===== src/rtl/pipeline_elastic_chain.sv =====
// Multi-stage elastic register chain with valid/ready handshaking, global hold,
// synchronous flush and bubble collapsing.
module pipeline_elastic_chain #(
    parameter  int unsigned WIDTH = 8,
    parameter  int unsigned DEPTH = 3,
    localparam int unsigned CNT_W = $clog2(DEPTH + 1)
) (
    input  logic             clk,
    input  logic             reset,
    input  logic             hold,
    input  logic             flush,
    input  logic             in_valid,
    input  logic [WIDTH-1:0] in_data,
    output logic             in_ready,
    output logic             out_valid,
    output logic [WIDTH-1:0] out_data,
    input  logic             out_ready,
    output logic [CNT_W-1:0] occupancy
);

    logic [DEPTH-1:0] v;
    logic [WIDTH-1:0] d [DEPTH];
    logic [DEPTH:0]   acc;
    logic [DEPTH-1:0] up_v;
    logic [WIDTH-1:0] up_d [DEPTH];
    logic             in_xfer;
    logic             out_xfer;

    // A stage can take a new entry when it is empty or its own entry moves on,
    // which is what lets entries collapse into bubbles while the tail is blocked.
    always_comb begin
        acc        = '0;
        acc[DEPTH] = out_ready;
        for (int unsigned k = 0; k < DEPTH; k++) begin
            acc[DEPTH-1-k] = ~hold & (~v[DEPTH-1-k] | acc[DEPTH-k]);
        end
    end

    always_comb begin
        up_v    = '0;
        up_v[0] = in_valid;
        up_d[0] = in_data;
        for (int unsigned k = 1; k < DEPTH; k++) begin
            up_v[k] = v[k-1];
            up_d[k] = d[k-1];
        end
    end

    assign in_ready  = acc[0] & ~flush;
    assign out_valid = v[DEPTH-1] & ~hold;
    assign out_data  = d[DEPTH-1];
    assign in_xfer   = in_valid & in_ready;
    assign out_xfer  = out_valid & out_ready & ~flush;

    always_ff @(posedge clk or negedge reset) begin
        if (!reset) begin
            v         <= '0;
            occupancy <= '0;
            for (int unsigned k = 0; k < DEPTH; k++) begin
                d[k] <= '0;
            end
        end else if (flush) begin
            v         <= '0;
            occupancy <= '0;
        end else begin
            for (int unsigned k = 0; k < DEPTH; k++) begin
                if (acc[k]) begin
                    v[k] <= up_v[k];
                    if (up_v[k]) begin
                        d[k] <= up_d[k];
                    end
                end
            end
            unique case ({in_xfer, out_xfer})
                2'b10:   occupancy <= occupancy + CNT_W'(1);
                2'b01:   occupancy <= occupancy - CNT_W'(1);
                default: occupancy <= occupancy;
            endcase
        end
    end

endmodule


===== config.mk =====
export PLATFORM = ihp-sg13g2
export DESIGN_NAME = pipeline_elastic_chain
export DESIGN_NICKNAME = d
export VERILOG_FILES = /design/src/rtl/pipeline_elastic_chain.sv
export SDC_FILE = /design/constraint.sdc
export NUM_CORES = 1
export LEC_CHECK = 0
export CAP_MARGIN = 20
export CORE_UTILIZATION = 30
export CTS_CLUSTER_SIZE = 6
export DETAILED_ROUTE_END_ITERATION = 8
export DONT_BUFFER_PORTS = 1
export SYNTH_ARGS = -nofsm -noshare
export SYNTH_HDL_FRONTEND = slang
export SYNTH_SLANG_ARGS = --single-unit

===== constraint.sdc =====
create_clock -name clk -period 1.7 [get_ports clk]
set_clock_uncertainty 0.1 [all_clocks]
set_input_delay 0.34 -clock clk [delete_from_list [all_inputs] [get_ports clk]]
set_output_delay 0.34 -clock clk [all_outputs]
set_load 0.01 [all_outputs]

==> summary.txt <==
Crit path max-delay cell type = dfrbpq_1
Arrival time at the worst endpoint = 1.32 ns
DRT antenna net count = 0
Synth cell types = 20
Max-fanout violation count = 0
HP Class = in2reg
Nature of the critical path endpoint = register
Reg2reg setup slack = 0.37 ns
Initial Utilization = 31.4%
Grt ovf = 0
Layout area overhead = 2.81%
Count of pins over their slew limit = 0
# nets final = 109
Die X = 122 µm
Setup tns final = 0 ns
Max VDD drop = 1.91 mV
DR vias/cell = 6.41
Mapped cell area = 2260 µm²
Quantity of hold-fixing buffers added after cts = 0
IO buf count = 0
Metal4 global-route usage = 0%
Antenna diodes = 0
Worst reg2reg path startpoint = v[2]$_DFFE_PN0P_
DR WL/cell = 33.4 µm
Post-CTS setup buffers = 0
Gr busiest metal = Metal2
Final wirelength = 3210 µm
Metal2 GRT Util = 7.56%
Max Cap Violations = 0
R2r endpoint = d[21]$_DFFE_PN0P_
Clock Sinks = 29
CP Buf/Inv Count = 2
Worst EP required = 1.69 ns
First-pass GRT wire length = 4860 µm
Status = finished clean
Number of global-route vias before repair = 703
Drt first pass iters = 2
CP startpoint kind = register
Max clock buf depth = 2
CTS tree = done
Worst slew pin tran = 0.512 ns
Clock-pin transition on the worst setup and hold timing paths = 0.04 ns
Std cell rows = 22
Synth Area per Inst = 24.3 µm²
Tap Count = 0
Fin. Hold Viols = 0
Total track usage = 3.36%
DP HPWL = 2440 µm
Relative slew slack = 79.6%
Crit path max fanout = 5
CTS Buf Count = 9
Final worst slack = 0.367 ns
Crit Path Category = reg2reg
Crit path max-delay family = simple AND/OR/NAND/NOR gates
CP peak stage delay = 0.21 ns
R2R cell count = 6
Largest net degree at the start of global routing = 30
Syn nets = 107
Hold wc startpoint = flush
Final setup fails = 0
Skew-Pair Late Insertion Delay = 0.21 ns
Io pins = 26
Post-CTS sizing = 0
Register area share after synthesis = 62.9%
WHS Path Cells = 1
Grt Metal3 use = 6.02%
Vias = 615
Pre-CTS setup slack = 0.297 ns
Gate Count Post-Synth = 93
Hold endpoint = v[2]$_DFFE_PN0P_
Antenna violations before repair = 0
Share of cells above drive strength 1 = 19.8%
Total number of yosys warnings = 1
Root buf cell = buf_4
Leakage = 317 nW
Crit. Startpoint = v[2]$_DFFE_PN0P_
1st-iter DRT viols = 35
Routability cong. = 0.526
Final Critical Period = 1.33 ns
Die height = 122 µm
Post-layout total power = 1.62 mW
Finished Core Util = 32.3%
Cell breakdown of the critical path = nor2b_2, nand3_1, nand3_1, buf_1, buf_1, mux2_2
Fmax = 750 MHz
H-tree depth = 3
Synth Register Bits = 29
RSZ-0062 raised after global routing = false
Die footprint = 14800 µm²
DRC violations left = 0
Core area = 7190 µm²
Pwr Density = 698 nW/µm²
Tcrit/Tclk final = 78.4%
-- kinds of logic (layout without fill, tap and decap cells) --
family          count (synthesis)  count (layout)  share of synthesized area, %
flops                          29              29                          62.9
xor+xnor                        1               1                         0.643
mux                            26              26                          21.5
simple gates                   20              20                          8.20
compound gates                  5               5                          2.09
buf+inv                        12              15                          4.58
-- layer usage --
layer,routed length (µm),up-vias
Metal3,1590,2
Metal5,0,-
Metal4,16,0
Metal1,-,341
Metal2,1600,272
-- worst max-delay path by stage --
stage                                     to  slack, ns  cells after the start
floorplan           occupancy[1]$_DFFE_PN0P_       0.52                      6
CTS                        d[21]$_DFFE_PN0P_       0.37                      6
finish                     d[21]$_DFFE_PN0P_       0.37                      6
detailed placement         d[17]$_DFFE_PN0P_       0.30                      6
global placement           d[12]$_DFFE_PN0P_       0.36                      4
global route               d[21]$_DFFE_PN0P_       0.27                      6
-- cell type report --
type,count,area (µm²)
timing repair buffer,2,14.5
fill,460,4860
inverter,1,5.44
multi-input combinational,52,733
clock buffer,9,131
sequential,29,1420
clock inverter,3,16.3
-- layout by cell type (no fill, tap or decap) --
cell,netlist,layout
dfrbpq_1,29,29
mux2_1,18,18
buf_4,0,9
mux2_2,8,8
nand2_1,4,4
inv_1,1,4
and2_1,3,3
nor2_1,3,3
nand3b_1,3,3
nor2b_1,2,2
nand3_1,2,2
o21ai_1,2,2
a21oi_1,2,2
buf_1,9,2
xnor2_1,1,1
nor2_2,1,1
nor2b_2,1,1
or2_1,1,1
a22oi_1,1,1
-- report_power, final --
part / switching, mW / internal [mW] / total (mW)
combinational: 0.0206 / 0.0776 / 0.0981
sequential: 0.0593 / 1.11 / 1.17
clock: 0.154 / 0.198 / 0.352
total: 0.234 / 1.39 / 1.62
-- sequential cells by signal, indices dropped and copies added, names as in the netlist --
name	flops
d	16
out_data	8
v	3
occupancy	2
-- cell usage after synthesis --
library cell,n,area [µm²]
dfrbpq_1,29,1420
mux2_1,18,327
buf_1,9,65.3
mux2_2,8,160
nand2_1,4,29.0
and2_1,3,27.2
nand3b_1,3,38.1
nor2_1,3,21.8
a21oi_1,2,18.1
nand3_1,2,18.1
nor2b_1,2,18.1
o21ai_1,2,18.1
a22oi_1,1,10.8
buf_2,1,9.07
buf_8,1,23.6
inv_1,1,5.44
nor2_2,1,10.9
nor2b_2,1,12.7
or2_1,1,9.07
xnor2_1,1,14.5
-- metrics by stage --
step                      hold slack, ns  instance area, µm²  cells
after global placement             0.204                2170     84
after CTS                         0.0768                2320     96
after global routing              0.0584                2320     96
after floorplan                    0.188                2260     93
final                             0.0851                2320     96
after detailed placement           0.207                2170     84
Power figures use the tool's default switching activity.
